$ cat config.mk
export PLATFORM = ihp-sg13g2
export DESIGN_NAME = chunked_adder
export DESIGN_NICKNAME = d
export VERILOG_FILES = /design/src/rtl/chunked_adder.sv
export SDC_FILE = /design/constraint.sdc
export NUM_CORES = 1
export LEC_CHECK = 0
export BUFFER_PORTS_ARGS = -buffer_cell sg13g2_buf_4
export CAP_MARGIN = 25
export CORE_MARGIN = 25
export CORE_UTILIZATION = 58
export CTS_BUF_LIST = sg13g2_buf_4
export DETAILED_ROUTE_END_ITERATION = 6
export HOLD_SLACK_MARGIN = 0.08
export PLACE_DENSITY = 0.93
export SLEW_MARGIN = 20
export SYNTH_ARGS = -nofsm -noshare
export SYNTH_HDL_FRONTEND = slang
export SYNTH_SLANG_ARGS = --single-unit
export TNS_END_PERCENT = 100
$ cat constraint.sdc
create_clock -name clk -period 1.9 [get_ports clk]
set_clock_uncertainty 0.05 [all_clocks]
set_input_delay 0.38 -clock clk [delete_from_list [all_inputs] [get_ports clk]]
set_output_delay 0.38 -clock clk [all_outputs]
set_load 0.05 [all_outputs]
$ cat src/rtl/chunked_adder.sv
`default_nettype none
// ---------------------------------------------------------------------------
// chunked_adder : multi-cycle adder/subtractor, CHUNK bits per clock, LSB first
// Rev 1.0
// ---------------------------------------------------------------------------
module chunked_adder #(
  parameter int MAXN  = 16,
  parameter int CHUNK = 4
) (
  input  logic            clk,
  input  logic            rst,
  input  logic            start,
  input  logic            sub,
  input  logic [MAXN-1:0] x,
  input  logic [MAXN-1:0] y,
  output logic            ready,
  output logic            done,
  output logic [MAXN-1:0] sum,
  output logic            cout,
  output logic            ovf
);

  localparam int NCHUNK = MAXN / CHUNK;
  localparam int KW     = (NCHUNK > 1) ? $clog2(NCHUNK) : 1;
  localparam logic [KW-1:0] LAST_K = KW'(NCHUNK - 1);

  typedef enum logic [0:0] {
    IDLE = 1'b0,
    RUN  = 1'b1
  } state_t;

  state_t          state_q, state_d;
  logic [MAXN-1:0] a_q, a_d;
  logic [MAXN-1:0] b_q, b_d;
  logic [MAXN-1:0] res_q, res_d;
  logic [MAXN-1:0] sum_q, sum_d;
  logic [KW-1:0]   k_q, k_d;
  logic            carry_q, carry_d;
  logic            cout_q, cout_d;
  logic            ovf_q, ovf_d;
  logic            done_q, done_d;

  logic [CHUNK-1:0] w_a_ch;
  logic [CHUNK-1:0] w_b_ch;
  logic [CHUNK:0]   w_csum;
  logic             w_cmsb;

  always_comb begin
    w_a_ch = '0;
    w_b_ch = '0;
    for (int i = 0; i < NCHUNK; i++) begin
      if (k_q == KW'(i)) begin
        w_a_ch = a_q[i*CHUNK +: CHUNK];
        w_b_ch = b_q[i*CHUNK +: CHUNK];
      end
    end
  end

  assign w_csum = {1'b0, w_a_ch} + {1'b0, w_b_ch} + {{CHUNK{1'b0}}, carry_q};
  // Carry into the top bit recovered from that bit's sum: s = a ^ b ^ cin.
  assign w_cmsb = w_a_ch[CHUNK-1] ^ w_b_ch[CHUNK-1] ^ w_csum[CHUNK-1];

  always_comb begin
    state_d = state_q;
    a_d     = a_q;
    b_d     = b_q;
    res_d   = res_q;
    sum_d   = sum_q;
    k_d     = k_q;
    carry_d = carry_q;
    cout_d  = cout_q;
    ovf_d   = ovf_q;
    done_d  = 1'b0;
    case (state_q)
      IDLE: begin
        if (start) begin
          a_d     = x;
          b_d     = sub ? ~y : y;
          carry_d = sub;
          k_d     = '0;
          res_d   = '0;
          state_d = RUN;
        end
      end
      RUN: begin
        for (int i = 0; i < NCHUNK; i++) begin
          if (k_q == KW'(i)) begin
            res_d[i*CHUNK +: CHUNK] = w_csum[CHUNK-1:0];
          end
        end
        carry_d = w_csum[CHUNK];
        k_d     = k_q + 1'b1;
        if (k_q == LAST_K) begin
          sum_d   = res_d;
          cout_d  = w_csum[CHUNK];
          ovf_d   = w_cmsb ^ w_csum[CHUNK];
          done_d  = 1'b1;
          k_d     = '0;
          state_d = IDLE;
        end
      end
      default: state_d = IDLE;
    endcase
  end

  always_ff @(posedge clk) begin
    if (rst) begin
      state_q <= IDLE;
      a_q     <= '0;
      b_q     <= '0;
      res_q   <= '0;
      sum_q   <= '0;
      k_q     <= '0;
      carry_q <= 1'b0;
      cout_q  <= 1'b0;
      ovf_q   <= 1'b0;
      done_q  <= 1'b0;
    end else begin
      state_q <= state_d;
      a_q     <= a_d;
      b_q     <= b_d;
      res_q   <= res_d;
      sum_q   <= sum_d;
      k_q     <= k_d;
      carry_q <= carry_d;
      cout_q  <= cout_d;
      ovf_q   <= ovf_d;
      done_q  <= done_d;
    end
  end

  assign ready = (state_q == IDLE);
  assign done  = done_q;
  assign sum   = sum_q;
  assign cout  = cout_q;
  assign ovf   = ovf_q;

endmodule
`default_nettype wire

$ cat ihp-sg13g2_excerpts/config.mk
# Excerpt of ihp-sg13g2/config.mk
# The design's config.mk overrides what is set with ?=.
export DONT_USE_CELLS += \
sg13g2_lgcp_1 \
sg13g2_sighold \
sg13g2_slgcp_1 \
sg13g2_dfrbp_2
export CORE_MARGIN ?= 17.5
export PLACE_DENSITY ?= 0.65
export MIN_ROUTING_LAYER    ?= Metal2
export MAX_ROUTING_LAYER    ?= Metal5
$ cat ihp-sg13g2_excerpts/tech.lef
# Excerpt of ihp-sg13g2/lef/sg13g2_tech.lef
LAYER Metal2
  TYPE ROUTING ;
  DIRECTION VERTICAL ;
  PITCH 0.48 ;
  WIDTH 0.20 ;
END Metal2
LAYER Metal3
  TYPE ROUTING ;
  DIRECTION HORIZONTAL ;
  PITCH 0.42 ;
  WIDTH 0.20 ;
END Metal3
LAYER Metal4
  TYPE ROUTING ;
  DIRECTION VERTICAL ;
  PITCH 0.48 ;
  WIDTH 0.20 ;
END Metal4
LAYER Metal5
  TYPE ROUTING ;
  DIRECTION HORIZONTAL ;
  PITCH 0.42 ;
  WIDTH 0.20 ;
END Metal5
# Excerpt of ihp-sg13g2/lef/sg13g2_stdcell.lef
SITE CoreSite
  CLASS CORE ;
  SIZE 0.48 BY 3.78 ;
END CoreSite
$ cat ihp-sg13g2_excerpts/setRC.tcl
# Excerpt of ihp-sg13g2/setRC.tcl
# Resistance in kohm and capacitance in pF, per um of wire. Final timing uses extracted values instead.
set_layer_rc -layer Metal2 -resistance 2.53519E-03 -capacitance 1.69121E-04
set_layer_rc -layer Metal3 -resistance 1.54329E-03 -capacitance 1.82832E-04
set_layer_rc -layer Metal4 -resistance 6.31424E-04 -capacitance 1.66454E-04
set_layer_rc -layer Metal5 -resistance 6.84051E-04 -capacitance 8.57431E-05
set_wire_rc -signal -resistance 2.07259E-03 -capacitance 1.73072E-04
set_wire_rc -clock -resistance 2.48603E-03 -capacitance 1.44812E-04
$ cat ihp-sg13g2_excerpts/cells.lib
/* An excerpt, not the whole library; the values are those that the flow read. Cells: for some kinds
   of gate, the type with the most total area after synthesis (run 1). Some cells of the worst setup
   path after layout (run 1) are included. Delay tables are given for some arcs of that path. Where
   several tables fit an arc's edges, the slowest sets its delay; tables that set no delay on this
   path are left out. Other cells, attributes and tables are omitted. */
/* ihp-sg13g2/lib/sg13g2_stdcell_typ_1p20V_25C.lib */
library (sg13g2_stdcell_typ_1p20V_25C) {
  delay_model : table_lookup;
  capacitive_load_unit (1,pf);
  leakage_power_unit : "1pW";
  time_unit : "1ns";
  voltage_unit : "1V";
  nom_temperature : 25;
  nom_voltage : 1.2;
  operating_conditions (sg13g2_stdcell_typ_1p20V_25C) {
    process : 1;
    temperature : 25;
    voltage : 1.2;
  }
  lu_table_template (TIMING_DELAY_7x7ds1) {
    variable_1 : input_net_transition;
    variable_2 : total_output_net_capacitance;
  }
  cell (sg13g2_a21o_2) {
    area : 14.5152;
    pin (X) {
      direction : "output";
      function : "((A1*A2)+B1)";
      max_capacitance : 0.6;
      timing () {
        related_pin : "B1";
        timing_sense : positive_unate;
        timing_type : combinational;
        when : "(A1 * !A2)";
        cell_fall (TIMING_DELAY_7x7ds1) {
          index_1 ("0.0186, 0.0966, 0.174, 0.3294, 0.6408, 1.263, 2.5074");
          index_2 ("0.001, 0.0468, 0.078, 0.1296, 0.216, 0.36, 0.6");
          values ( \
            "0.115742, 0.192986, 0.230511, 0.289391, 0.385788, 0.54522, 0.810655", \
            "0.149941, 0.227516, 0.265274, 0.324005, 0.420364, 0.579928, 0.845227", \
            "0.178189, 0.256936, 0.294778, 0.353806, 0.450244, 0.609934, 0.875512", \
            "0.22224, 0.304, 0.342307, 0.401561, 0.498548, 0.658077, 0.923262", \
            "0.286188, 0.374864, 0.413435, 0.472844, 0.569997, 0.729655, 0.995111", \
            "0.370218, 0.47259, 0.513177, 0.573471, 0.669363, 0.828794, 1.09364", \
            "0.48882, 0.610681, 0.655112, 0.717902, 0.815546, 0.975352, 1.23948" \
          );
        }
      }
    }
    pin (A1) {
      direction : "input";
      capacitance : 0.00289873;
      rise_capacitance : 0.00286464;
      fall_capacitance : 0.00293283;
    }
    pin (A2) {
      direction : "input";
      capacitance : 0.00289238;
      rise_capacitance : 0.00291945;
      fall_capacitance : 0.00286531;
    }
    pin (B1) {
      direction : "input";
      capacitance : 0.00274853;
      rise_capacitance : 0.00279527;
      fall_capacitance : 0.00270179;
    }
  }
  cell (sg13g2_a21oi_1) {
    area : 9.072;
    cell_leakage_power : 114.477;
    pin (Y) {
      direction : "output";
      function : "!((A1*A2)+B1)";
      max_capacitance : 0.3;
    }
    pin (A1) {
      direction : "input";
      capacitance : 0.00301392;
      rise_capacitance : 0.00298592;
      fall_capacitance : 0.00304192;
    }
    pin (A2) {
      direction : "input";
      capacitance : 0.00304949;
      rise_capacitance : 0.00309582;
      fall_capacitance : 0.00300316;
    }
    pin (B1) {
      direction : "input";
      capacitance : 0.00287829;
      rise_capacitance : 0.0029488;
      fall_capacitance : 0.00280779;
    }
  }
  cell (sg13g2_dfrbpq_1) {
    area : 48.9888;
    cell_leakage_power : 510.516;
    pin (Q) {
      direction : "output";
      function : "IQ";
      max_capacitance : 0.3;
    }
    pin (CLK) {
      direction : "input";
      capacitance : 0.00276968;
      rise_capacitance : 0.00296935;
      fall_capacitance : 0.00253673;
    }
    pin (D) {
      direction : "input";
      capacitance : 0.00141962;
      rise_capacitance : 0.00140953;
      fall_capacitance : 0.00142972;
    }
    pin (RESET_B) {
      direction : "input";
      capacitance : 0.00508666;
      rise_capacitance : 0.00509659;
      fall_capacitance : 0.00507838;
    }
    ff (IQ,IQN) {
      clear : "RESET_B'";
      clocked_on : "CLK";
      next_state : "D";
    }
  }
  cell (sg13g2_nand2_1) {
    area : 7.2576;
    cell_leakage_power : 81.2456;
    pin (Y) {
      direction : "output";
      function : "!(A*B)";
      max_capacitance : 0.3;
    }
    pin (A) {
      direction : "input";
      capacitance : 0.00288593;
      rise_capacitance : 0.00292764;
      fall_capacitance : 0.00284422;
    }
    pin (B) {
      direction : "input";
      capacitance : 0.00297812;
      rise_capacitance : 0.00309603;
      fall_capacitance : 0.0028602;
    }
  }
  cell (sg13g2_o21ai_1) {
    area : 9.072;
    pin (Y) {
      direction : "output";
      function : "!((A1+A2)*B1)";
      max_capacitance : 0.3;
      timing () {
        related_pin : "B1";
        timing_sense : negative_unate;
        timing_type : combinational;
        when : "(!A1 * A2)";
        cell_fall (TIMING_DELAY_7x7ds1) {
          index_1 ("0.0186, 0.0966, 0.174, 0.3294, 0.6408, 1.263, 2.5074");
          index_2 ("0.001, 0.0234, 0.039, 0.0648, 0.108, 0.18, 0.3");
          values ( \
            "0.0305325, 0.125421, 0.189685, 0.295857, 0.473533, 0.769475, 1.2627", \
            "0.0513187, 0.164905, 0.230136, 0.336448, 0.514298, 0.81075, 1.30396", \
            "0.0623565, 0.198658, 0.268314, 0.376429, 0.554242, 0.850408, 1.34397", \
            "0.0764785, 0.250706, 0.332275, 0.450627, 0.633447, 0.929889, 1.42266", \
            "0.0946925, 0.325776, 0.429484, 0.57201, 0.778373, 1.08925, 1.58432", \
            "0.116567, 0.429012, 0.565673, 0.750947, 1.00547, 1.36629, 1.89842", \
            "0.139551, 0.558188, 0.747135, 0.995308, 1.33004, 1.78661, 2.42144" \
          );
        }
      }
    }
    pin (A1) {
      direction : "input";
      capacitance : 0.00337155;
      rise_capacitance : 0.00346418;
      fall_capacitance : 0.00327892;
    }
    pin (A2) {
      direction : "input";
      capacitance : 0.0033406;
      rise_capacitance : 0.00352754;
      fall_capacitance : 0.00315366;
    }
    pin (B1) {
      direction : "input";
      capacitance : 0.00320963;
      rise_capacitance : 0.00329962;
      fall_capacitance : 0.00311964;
    }
  }
}
Word level (Yosys, flattened, before mapping)
Index checks and enable logic that the tools add are counted.
- word-level logic and storage cells: 50
- output and inout bits: 20
- bits in registers: 71
- $add $sub $neg: 3
- multiplexer cells: 24
- bitwise gates (word level): 5
- reduce and logical (&&, ||, !) cells: 4
- equal/unequal tests: 4
- operators by type and width (kind ; count):
    $mux 4 ; 12
    $mux 16 ; 2
    $pmux 16 s2 ; 1
    $not 16->16 ; 1
    $add 4x4->5 ; 1
    $add 5x1->5 ; 1
    $eq 2x2->1 const B ; 2
    $mux 1 ; 4
    $mux 2 ; 2
    $pmux 1 s2 ; 2
    $pmux 2 s2 ; 1
    $reduce_and 2->1 ; 2
    $xor 1x1->1 ; 3
    $add 2x1->2 const B ; 1
    $eq 2x1->1 const B ; 1
    $logic_not 2->1 ; 1
    $ne 2x2->1 const B ; 1
    $reduce_or 2->1 ; 1
    $not 1->1 ; 1

Logic depth before layout (Yosys ltp)
Gate-level depths: netlist (run 1).
- depth after elaboration: 9
- depth in mapped cells: 8
- depth with buffers taken out: 6

Worst setup path after synthesis (run 1)
No wires, ideal clock.
- path kind: reg-to-reg
- from: reg k_q[0]
- to: reg res_q[3]
- arrival time: 1.241 ns
- path slack: 0.485 ns
- stages on the path, launching flop included: 8
- setup time: 0.124 ns
- path through: dfrbpq_1 -> buf_16 -> mux4_1 -> o21ai_1 -> a21o_2 -> a221oi_1 -> or4_1 -> a21oi_2
- cells in the longest elaborated chain, start to end: 9
- ends and longest elaborated chain (item ; RTL line ; text):
    from (decl) ; 37 ; logic [KW-1:0] k_q, k_d;
    from (signal assigned) ; 124 ; k_q <= k_d;
    $logic_not 2->1 ; 52, 87 ;
    $mux 4 (4 in a row) ; 52 ; if (k_q == KW'(i)) begin
    $add 4x4->5 ; 59 ; assign w_csum = {1'b0, w_a_ch} + {1'b0, w_b_ch} + {{CHUNK{1'b0}}, carry_q};
    $add 5x1->5 ; 59 ;
    $mux 4 * ; 87 ; if (k_q == KW'(i)) begin
    $pmux 16 s2 * ; 74 ; case (state_q)
    to (signal assigned) ; 122 ; res_q <= res_d;
    to (decl) ; 35 ; logic [MAXN-1:0] res_q, res_d;
Mark *: on every way between the ends. The rest lies on a longest branch, timed or not.
A chain may end at the register's enable or synchronous reset.

Worst setup path after layout (run 1)
- from: reg k_q[0]
- to: reg res_q[7]
- cells in the longest elaborated chain, start to end: 9
- ends and longest elaborated chain (item ; RTL line):
    $logic_not 2->1 ; 52
    $mux 4 (4 in a row) ; 52
    $add 4x4->5 ; 59
    $add 5x1->5 ; 59
    $mux 4 * ; 87
    $pmux 16 s2 * ; 74
Marked as above.

Use of the excerpt's cells after synthesis (run 1)
- cells by type (library cell ; count ; area (um2)):
    dfrbpq_1 ; 67 ; 3282.2
    nand2_1 ; 75 ; 544.3
    a21oi_1 ; 46 ; 417.3
    o21ai_1 ; 10 ; 90.7
    a21o_2 ; 2 ; 29.0
    types not in the excerpt (26) ; 169 ; 1914.2
    all cells ; 369 ; 6277.8

Worst setup path after layout (run 1), arc by arc
With extracted wires. A load is pins plus wire; the timer also models wire resistance, so a delay can differ from the table's value at that load.
- path kind: reg-to-reg
- launch clock arrival: 0.2763 ns
- arc by arc (library cell ; pins ; transitions ; input wire delay (ns) ; input slew (ns) ; output load (pF) ; cell delay (ns)):
    dfrbpq_1 ; CLK to Q ; rise to rise ; 0.0000 ; 0.0404 ; 0.0651 ; 0.3476
    buf_1 ; A to X ; rise to rise ; 0.0003 ; 0.2671 ; 0.0295 ; 0.2066
    mux4_1 ; S0 to X ; rise to rise ; 0.0004 ; 0.1272 ; 0.0333 ; 0.2802
    o21ai_1 ; B1 to Y ; rise to fall ; 0.0001 ; 0.1484 ; 0.0036 ; 0.0736
    a21o_2 ; B1 to X ; fall to fall ; 0.0000 ; 0.0546 ; 0.0151 ; 0.1553
    a221oi_1 ; B1 to Y ; fall to rise ; 0.0001 ; 0.0471 ; 0.0146 ; 0.2278
    or4_1 ; C to X ; rise to rise ; 0.0002 ; 0.2408 ; 0.0081 ; 0.1673
    a21oi_2 ; A1 to Y ; rise to fall ; 0.0001 ; 0.0482 ; 0.0038 ; 0.0528
- arrival time: 1.7886 ns
- required time: 2.0109 ns
- path slack: 0.2222 ns

==> results by group, run 1 <==
Power
  • Int Pwr: ~2500 uW
  • Tot Pwr: 2980 uW
  • Leakage: roughly 0.21 uW
  • Switching Fraction: 0.177
  • Sequential share of power: 0.672
  • Worst VDD drop: 3850 uV
  • Comb power frac: 0.100
  • Clock network fraction of total power: 0.228
  • Net switching power: ~530 uW
  • Power per standard cell area: between 300 and 400 nW/um^2

Synth
  • Syn Area/Cell: 17.0 um^2
  • Cell area after synthesis: ~6300 um^2
  • Synth Register Bits: between 60 and 70
  • Synth Instances: around 370
  • Count of cell types in the netlist: 31
  • Synth warnings: 1
  • Register area share after synthesis: 0.523

Routing
  • DRT iter0 DRCs: about 220
  • Post-route ant nets: 0
  • Final WL: around 12000 um
  • WL Metal3: 4570 um
  • Metal4 WL: about 700 um
  • Vias per cell: 5.55
  • Via count: about 2900
  • Uppermost routed layer: Metal5
  • DR pass1 iterations: 4
  • Wire length on Metal2: between 6000 and 7000 um
  • Routed len/inst: 23.0 um
  • Remaining DRCs: 0

Critical path
  • Crit-path slowest cell: dfrbpq_1
  • R2r startpoint: k_q[0]
  • Crit Path Max Fanout: 7
  • CP endpoint kind: flip-flop
  • CP top delay family: compound AO/OA/AOI/OAI gates
  • Kind of critical path: reg -> reg
  • CP Launch Type: flip-flop
  • CP peak stage delay: around 350 ps
  • Crit path DAT: ~1800 ps
  • Crit path launch: k_q[0]
  • Buf/Inv on CP: 1
  • Worst Path Required: around 2000 ps
  • CP Cell Sequence: buf_1 > mux4_1 > o21ai_1 > a21o_2 > a221oi_1 > or4_1 > a21oi_2

Global routing
  • First-pass GRT wire length: a little under 20000 um
  • GRT Residual Overflow: 0
  • Pin count of the biggest net entering global routing: 17
  • Vias in the first global route: a little under 3000
  • Total GRT Usage: 0.0735
  • Initial antenna violation count: 0

Clocking
  • CTS Hold Bufs: 0
  • Clock buffer depth: 2
  • CTS Root Cell: buf_4
  • CTS tree: built
  • CTS Buf Count: 17
  • Worst-skew pair later-pin latency: roughly 280 ps
  • Post_cts resized: 0
  • Post-CTS Setup Repair Bufs: 0
  • H-Tree Depth: 4
  • Num Clock Sinks: 67
  • Clock-pin slew of the registers on the worst-case setup and hold paths: roughly 40 ps

STA
  • Final Hold Fails: 0
  • Max-slew violations: 0
  • RSZ-0062 raised after global routing: false
  • Tcrit/Tclk final: 0.883
  • Worst-margin pin slew: approximately 270 ps
  • Pins over their fanout limit: 1
  • Fin crit period: approximately 1700 ps
  • Fin Hold WS: 215 ps
  • Relative slew slack: 0.893
  • F_max: 596 MHz
  • TNS Setup: 0 ps
  • Endpoints failing setup: 0
  • Worst setup margin: 222 ps

Status
  • Failing checks: fanout limit
  • Outcome: finished with violations

Floorplanning
  • Die Span X: 154 um
  • CORE AREA: around 11000 um^2
  • Die extent in y: approximately 150 um
  • Initial cell density of the core: 0.596
  • Die ar.: approximately 24000 um^2
  • Row count: 27
  • TAP cells: 0
  • Boundary Pins: 56

Cells and area
  • Post-route cell area: slightly below 8000 um^2
  • Diodes inserted: 0
  • Area Overhead vs Synth: 24.7%
  • Nets@finish: roughly 550
  • Ratio of cells with drive above 1 in the final layout: 0.154

Placement
  • Post-DP HPWL: a little under 10000 um
  • Port Buffers: 55
  • Dpl ws: between 200 and 250 ps
  • Placed Area: around 7500 um^2
  • Routability Congestion: ~0.5

Hold path
  • Worst hold path startpoint: rst
  • Worst hold path type: in -> reg

Flow run
  • Maxcap violations: 0
==> cells in the mapped netlist <==
cell      number  area share
mux2_1         1      0.0029
o21ai_1       10       0.014
buf_16         2       0.014
a21o_1         1      0.0020
and3_1         3      0.0061
nor3_2         1      0.0026
a221oi_1       2      0.0046
nand2_1       75       0.087
and2_1         1      0.0014
or4_1          3      0.0069
nand2b_1       4      0.0058
a21oi_2        3      0.0069
mux4_1         8       0.049
inv_1          6      0.0052
tiehi          1      0.0012
or2_1          3      0.0043
nand3_1       14       0.020
buf_2          2      0.0029
nor3_1        20       0.029
buf_1         22       0.025
nand4_1        1      0.0017
a21oi_1       46       0.066
dfrbpq_1      67        0.52
nor2_1        43       0.050
xor2_1        17       0.039
xnor2_1        6       0.014
buf_4          2      0.0046
a21o_2         2      0.0046
nor2b_1        1      0.0014
a22oi_1        1      0.0017
or3_1          1      0.0020
==> final cells by class <==
class                           count  area [um^2]
Sequential cell                    67         3280
Clock inverter                     13         70.8
Tie cell                           67          486
Fill cell                         455         2710
Timing Repair Buffer               89         1050
Inverter                            6         32.7
Clock buffer                       17          247
Multi-Input combinational cell    267         2660
==> worst paths after layout <==
check | endpoint | slack [ps] | cells past startpoint
setup reg to reg | res_q[7] | 220 | 7
setup / recovery | res_q[7] | 220 | 7
hold / removal | sum[7] | 210 | 2
hold reg to reg | sum[7] | 250 | 2
==> power by group through the flow <==
| stage | logic, uW | clock network (uW) | registers, uW |
|---|---|---|---|
| after global routing | 329 | 767 | 2000 |
| final | 298 | 681 | 2000 |
| after global placement | 278 | 0 | 2020 |
| after floorplan | 211 | 0 | 2010 |
| after CTS | 294 | 700 | 2000 |
| after detailed placement | 292 | 0 | 2020 |
==> layout by cell type, fill, tap and decap left out, drive strengths merged, types with 6 or more instances in the layout <==
cell,Yosys,final
a21oi,49,49
nor3,21,21
nand3,14,14
inv,6,19
buf,28,106
xnor2,6,6
nor2,43,43
tiehi,1,67
mux4,8,8
o21ai,10,10
dfrbpq,67,67
nand2,75,75
xor2,17,17
==> cells by family after synthesis <==
| group | count (synthesis) | synth area share |
|---|---|---|
| buffers and inverters | 34 | 0.0526 |
| flip-flops | 67 | 0.523 |
| multiplexers | 9 | 0.0514 |
| AND/OR/NAND/NOR | 170 | 0.218 |
| AO/OA/AOI/OAI | 65 | 0.101 |
| XOR/XNOR | 23 | 0.0532 |
| other | 1 | 0.00116 |
==> sequential cells by signal (all words and copies together), names as in the netlist <==
signal   flops
a_q         16
ovf          1
state_q      1
cout         1
carry_q      1
k_q          2
res_q       12
done         1
b_q         16
sum         16
==> per-stage QoR <==
step	utilization	cells
after floorplan	-	435
after global placement	0.713	496
after detailed placement	0.713	496
after CTS	0.743	526
after global routing	0.743	526
final	0.743	526
==> per-layer routing <==
layer	vias to the layer above	GRT usage
Metal5	-	0
Metal4	2	0.00211
Metal3	95	0.100
Metal2	1286	0.205
Metal1	1536	-
(Power assumes the default switching activity.)
==> inputs of run 2 (changes only) <==
Settings changed: GPL_TIMING_DRIVEN set to 0, REMOVE_ABC_BUFFERS set to 1.
==> run 2 against run 1 <==
Net effect: combinational power up 4%; the flow still finishes with violations (fanout limit); flip-flop and latch count unchanged; die area unchanged; largest power group unchanged; setup slack worse by 75 ps; final cell count rose by 0.57%.
==> results by group, run 2 (synthesis results as in run 1) <==
Status
  • Outcome: finished with violations
  • Failing checks: fanout limit

Critical path
  • R2r startpoint: k_q[0]
  • Buf/Inv on CP: 1
  • Crit path DAT: approximately 1900 ps
  • Crit path launch: k_q[0]
  • CP Launch Type: flip-flop
  • CP Cell Sequence: buf_2 > mux4_1 > o21ai_1 > a21o_2 > a221oi_1 > or4_1 > a21oi_2
  • CP endpoint kind: flip-flop
  • Worst Path Required: ~2000 ps
  • CP top delay family: compound AO/OA/AOI/OAI gates
  • CP peak stage delay: around 340 ps
  • Crit Path Max Fanout: 8
  • Kind of critical path: reg -> reg
  • Crit-path slowest cell: mux4_1

Floorplanning
  • Die Span X: 154 um
  • TAP cells: 0
  • Die extent in y: ~150 um
  • Initial cell density of the core: 0.596
  • Row count: 27
  • Die ar.: approximately 24000 um^2
  • CORE AREA: around 11000 um^2
  • Boundary Pins: 56

STA
  • Worst setup margin: about 150 ps
  • Worst-margin pin slew: approximately 260 ps
  • Endpoints failing setup: 0
  • TNS Setup: 0 ps
  • Fin crit period: 1750 ps
  • Tcrit/Tclk final: 0.923
  • Relative slew slack: 0.897
  • Final Hold Fails: 0
  • Pins over their fanout limit: 1
  • RSZ-0062 raised after global routing: false
  • Max-slew violations: 0
  • F_max: about 570 MHz

Routing
  • Vias per cell: around 5.5
  • Post-route ant nets: 0
  • Routed len/inst: between 20 and 25 um
  • DRT iter0 DRCs: around 150
  • Remaining DRCs: 0
  • DR pass1 iterations: 4
  • Via count: roughly 2900
  • Final WL: 12000 um

Global routing
  • Initial antenna violation count: 0
  • GRT Residual Overflow: 0
  • Total GRT Usage: 0.0724
  • Pin count of the biggest net entering global routing: 17
  • Vias in the first global route: around 3000
  • First-pass GRT wire length: just under 20000 um

Power
  • Power per standard cell area: 381 nW/um^2
  • Leakage: 0.203 uW
  • Worst VDD drop: between 4000 and 5000 uV

Hold path
  • Worst hold path startpoint: x[9]
  • Worst hold path type: in -> reg

Cells and area
  • Diodes inserted: 0
  • Most common cell after layout, fill and taps aside: nand2_1
  • Fillers: 498
  • Nets@finish: between 500 and 600
  • Commonest cells after routing, fill and taps aside: nand2_1 (75), buf_4 (72), dfrbpq_1 (67), tiehi (67), a21oi_1 (46)
  • Area Overhead vs Synth: 25.1%
  • Ratio of cells with drive above 1 in the final layout: 0.155

Clocking
  • CTS Buf Count: 17
  • Clock buffer depth: 2
  • CTS Hold Bufs: 0
  • Num Clock Sinks: 67
  • H-Tree Depth: 4
  • CTS tree: built
  • CTS Root Cell: buf_4
  • Clock-pin slew of the registers on the worst-case setup and hold paths: 40 ps
  • Worst-skew pair later-pin latency: 280 ps

Placement
  • Port Buffers: 55
  • Post-DP HPWL: slightly below 10000 um
  • Dpl ws: 33.8 ps
  • Routability Congestion: about 0.5

Flow run
  • Maxcap violations: 0
run 2: changes by cell type in the layout (fill, tap and decap cells not counted), sizes merged:
cell | previous run | this run
buf | 106 | 109
run 2: path summary, 6_finish.rpt:
check        depth (start not counted)        end  slack [ps]
min                                  3     a_q[9]         220
min reg2reg                          2     sum[4]         250
max                                  7  res_q[11]         150
max reg2reg                          7  res_q[11]         150
run 2: repair_timing:
item,CTS,global route
gates resized for setup,0,3
endpoints found under the setup margin,0,11
setup buffers,0,2
run 2: per-stage QoR:
step	power, uW	hold slack, ps	instances	util	instance area, um^2
floorplan	2190	216	407	-	6460
global placement	2280	231	462	0.689	7260
detailed placement	2320	240	497	0.713	7510
CTS	2990	204	527	0.743	7830
global route	3100	187	529	0.745	7850
finish	2990	217	529	0.745	7850
run 2: power by group:
group | internal [uW] | switching, uW
sequential | 1970 | 19.2
clock | 346 | 345
combinational | 138 | 171
run 2: final cells by class:
| cell class | instances | area (um^2) | area share |
|---|---|---|---|
| clock inverters | 13 | 70.8 | 0.00901 |
| repair buffers | 92 | 1070 | 0.137 |
| clock buffers | 17 | 247 | 0.0314 |
| inverters | 6 | 32.7 | 0.00416 |
| flip-flops and latches | 67 | 3280 | 0.418 |
| multi-input cells | 267 | 2660 | 0.339 |
| tie cells | 67 | 486 | 0.0619 |
run 2: tightest hold or removal path: cells and delay by family:
family | cells | cell delay (ps)
buffers and inverters | 1 | 60
AO/OA/AOI/OAI | 1 | 50
AND/OR/NAND/NOR | 1 | 30
run 2: per-layer routing:
| metal | routed length (um) | vias up | track usage |
|---|---|---|---|
| Metal3 | 4860 | 78 | 0.104 |
| Metal4 | 519 | 2 | 0.00211 |
| Metal5 | 36 | - | 0 |
| Metal2 | 6610 | 1302 | 0.195 |
| Metal1 | - | 1548 | - |
==> inputs of run 3 (changes only) <==
Settings changed: RECOVER_POWER set to 50.
==> run 3 against run 2 <==
Net effect: maximum frequency grew 2.0%; worst hold slack better by 5.3 ps; non-clock buffer count unchanged; die area is the same; global-route usage did not move; first-iteration DRC count is 3.3% lower; the run still ends with fanout limit unresolved; clock power is essentially flat; final cell count did not move; critical path depth up 1; count of clock-buffer cells in the layout unchanged; sequential power hardly changed.
==> results by group, run 3 (synthesis results as in run 1) <==
Global routing
  • Total GRT Usage: 0.0724
  • Pin count of the biggest net entering global routing: 17
  • Vias in the first global route: around 3000
  • Initial antenna violation count: 0
  • GRT Residual Overflow: 0
  • First-pass GRT wire length: roughly 19000 um

STA
  • Fin Hold WS: 222 ps
  • Endpoints failing setup: 0
  • Tcrit/Tclk final: 0.905
  • Fin crit period: between 1500 and 2000 ps
  • RSZ-0062 raised after global routing: false
  • Relative slew slack: 0.898
  • Final Hold Fails: 0
  • Worst-margin pin slew: approximately 250 ps
  • TNS Setup: 0 ps
  • F_max: 582 MHz
  • Max-slew violations: 0
  • Pins over their fanout limit: 1

Floorplanning
  • Row count: 27
  • Die extent in y: between 150 and 200 um
  • Initial cell density of the core: 0.596
  • CORE AREA: 10500 um^2
  • Boundary Pins: 56
  • TAP cells: 0
  • Die Span X: ~150 um
  • Die ar.: between 20000 and 25000 um^2

Status
  • Outcome: finished with violations
  • Failing checks: fanout limit

Cells and area
  • Most common cell after layout, fill and taps aside: nand2_1
  • Area Overhead vs Synth: 22.7%
  • Fillers: around 510
  • Final Non-Filler Cells: between 500 and 600
  • Area of the multi-input gates: 2660 um^2
  • Commonest cells after routing, fill and taps aside: nand2_1 (75), dfrbpq_1 (67), tiehi (67), buf_1 (53), buf_4 (52)
  • Nets@finish: 554
  • Diodes inserted: 0
  • FF/Latch Area: approximately 3300 um^2
  • Ratio of cells with drive above 1 in the final layout: 0.117

Clocking
  • Num Clock Sinks: 67
  • H-Tree Depth: 4
  • CTS Hold Bufs: 0
  • CTS Root Cell: buf_4
  • CTS tree: built
  • CTS Buf Count: 17
  • Worst-skew pair later-pin latency: ~280 ps
  • Clock buffer depth: 2
  • Clock-pin slew of the registers on the worst-case setup and hold paths: ~40 ps

Placement
  • Port Buffers: 55
  • Routability Congestion: between 0.4 and 0.5
  • Post-DP HPWL: 9640 um
  • Placed Cells: about 500

Routing
  • DR pass1 iterations: 4
  • Metal4 WL: between 500 and 600 um
  • Remaining DRCs: 0
  • Final WL: approximately 12000 um
  • DRT iter0 DRCs: about 150
  • Vias per cell: about 5.5
  • WL Metal3: slightly below 5000 um
  • Post-route ant nets: 0
  • Wire length on Metal2: 6560 um
  • Via count: about 2900
  • Routed len/inst: roughly 23 um

Critical path
  • R2r startpoint: k_q[1]
  • Worst Path Required: around 2000 ps
  • CP Launch Type: flip-flop
  • Crit Path Max Fanout: 8
  • Kind of critical path: reg -> reg
  • R2R cell count: 8
  • Crit path DAT: about 1800 ps
  • Crit path launch: k_q[1]
  • CP endpoint kind: flip-flop

Hold path
  • Worst hold path type: in -> reg
  • Worst hold path startpoint: x[9]
  • Hold depth: 3

Power
  • Worst VDD drop: between 4000 and 5000 uV
  • Power per standard cell area: just under 400 nW/um^2
  • Leakage: between 0.2 and 0.25 uW

Flow run
  • Maxcap violations: 0
## run 3: changes by cell type in the layout (fill, tap and decap cells not counted)
cell | before | now
buf_1 | 33 | 53
buf_4 | 72 | 52
## run 3: metrics by stage
stage | utilization | power [uW] | instance area, um^2 | worst slack [ps]
after floorplan | - | 2190 | 6460 | 252
after global placement | 0.689 | 2280 | 7260 | 51.8
after detailed placement | 0.713 | 2320 | 7510 | 33.8
after CTS | 0.743 | 2990 | 7830 | 15.1
after global routing | 0.732 | 3100 | 7710 | 77.8
final | 0.732 | 2990 | 7710 | 181
## run 3: layout make-up
class / count / share of cell area
Clock inverter: 13 / 0.00918
Inverter: 6 / 0.00424
Multi-Input combinational cell: 267 / 0.345
Tie cell: 67 / 0.0631
Timing Repair Buffer: 92 / 0.121
Clock buffer: 17 / 0.0320
Sequential cell: 67 / 0.426
## run 3: timing repair
| action | CTS | global route |
|---|---|---|
| endpoints found under the setup margin | 0 | 11 |
| endpoints found under the hold margin | 0 | 0 |
| resized for setup | 0 | 3 |
| setup buffers | 0 | 2 |
## run 3: power breakdown
part           internal (uW)  switching (uW)
Clock                    346             341
Sequential              1970            19.1
Combinational            137             170
Total                   2460             531
## run 3: worst max-delay path, stage by stage (launching register included)
cell and delay (ps):
dfrbpq_1 190, buf_2 140, buf_2 170, mux4_1 210, o21ai_1 220, a21o_2 190, a221oi_1 130, or4_1 230
a21oi_2 60
## run 3: path summary, 6_finish.rpt
check             slack, ps         to
hold reg to reg         250     sum[4]
hold / removal          220     a_q[9]
setup / recovery        180  res_q[11]
setup reg to reg        180  res_q[11]
## run 3: metal layers
metal	global-route usage	part of all wire	up-vias
Metal5	0	0.00075	-
Metal4	0.00211	0.049	2
Metal1	-	-	1549
Metal2	0.195	0.55	1273
Metal3	0.104	0.40	80
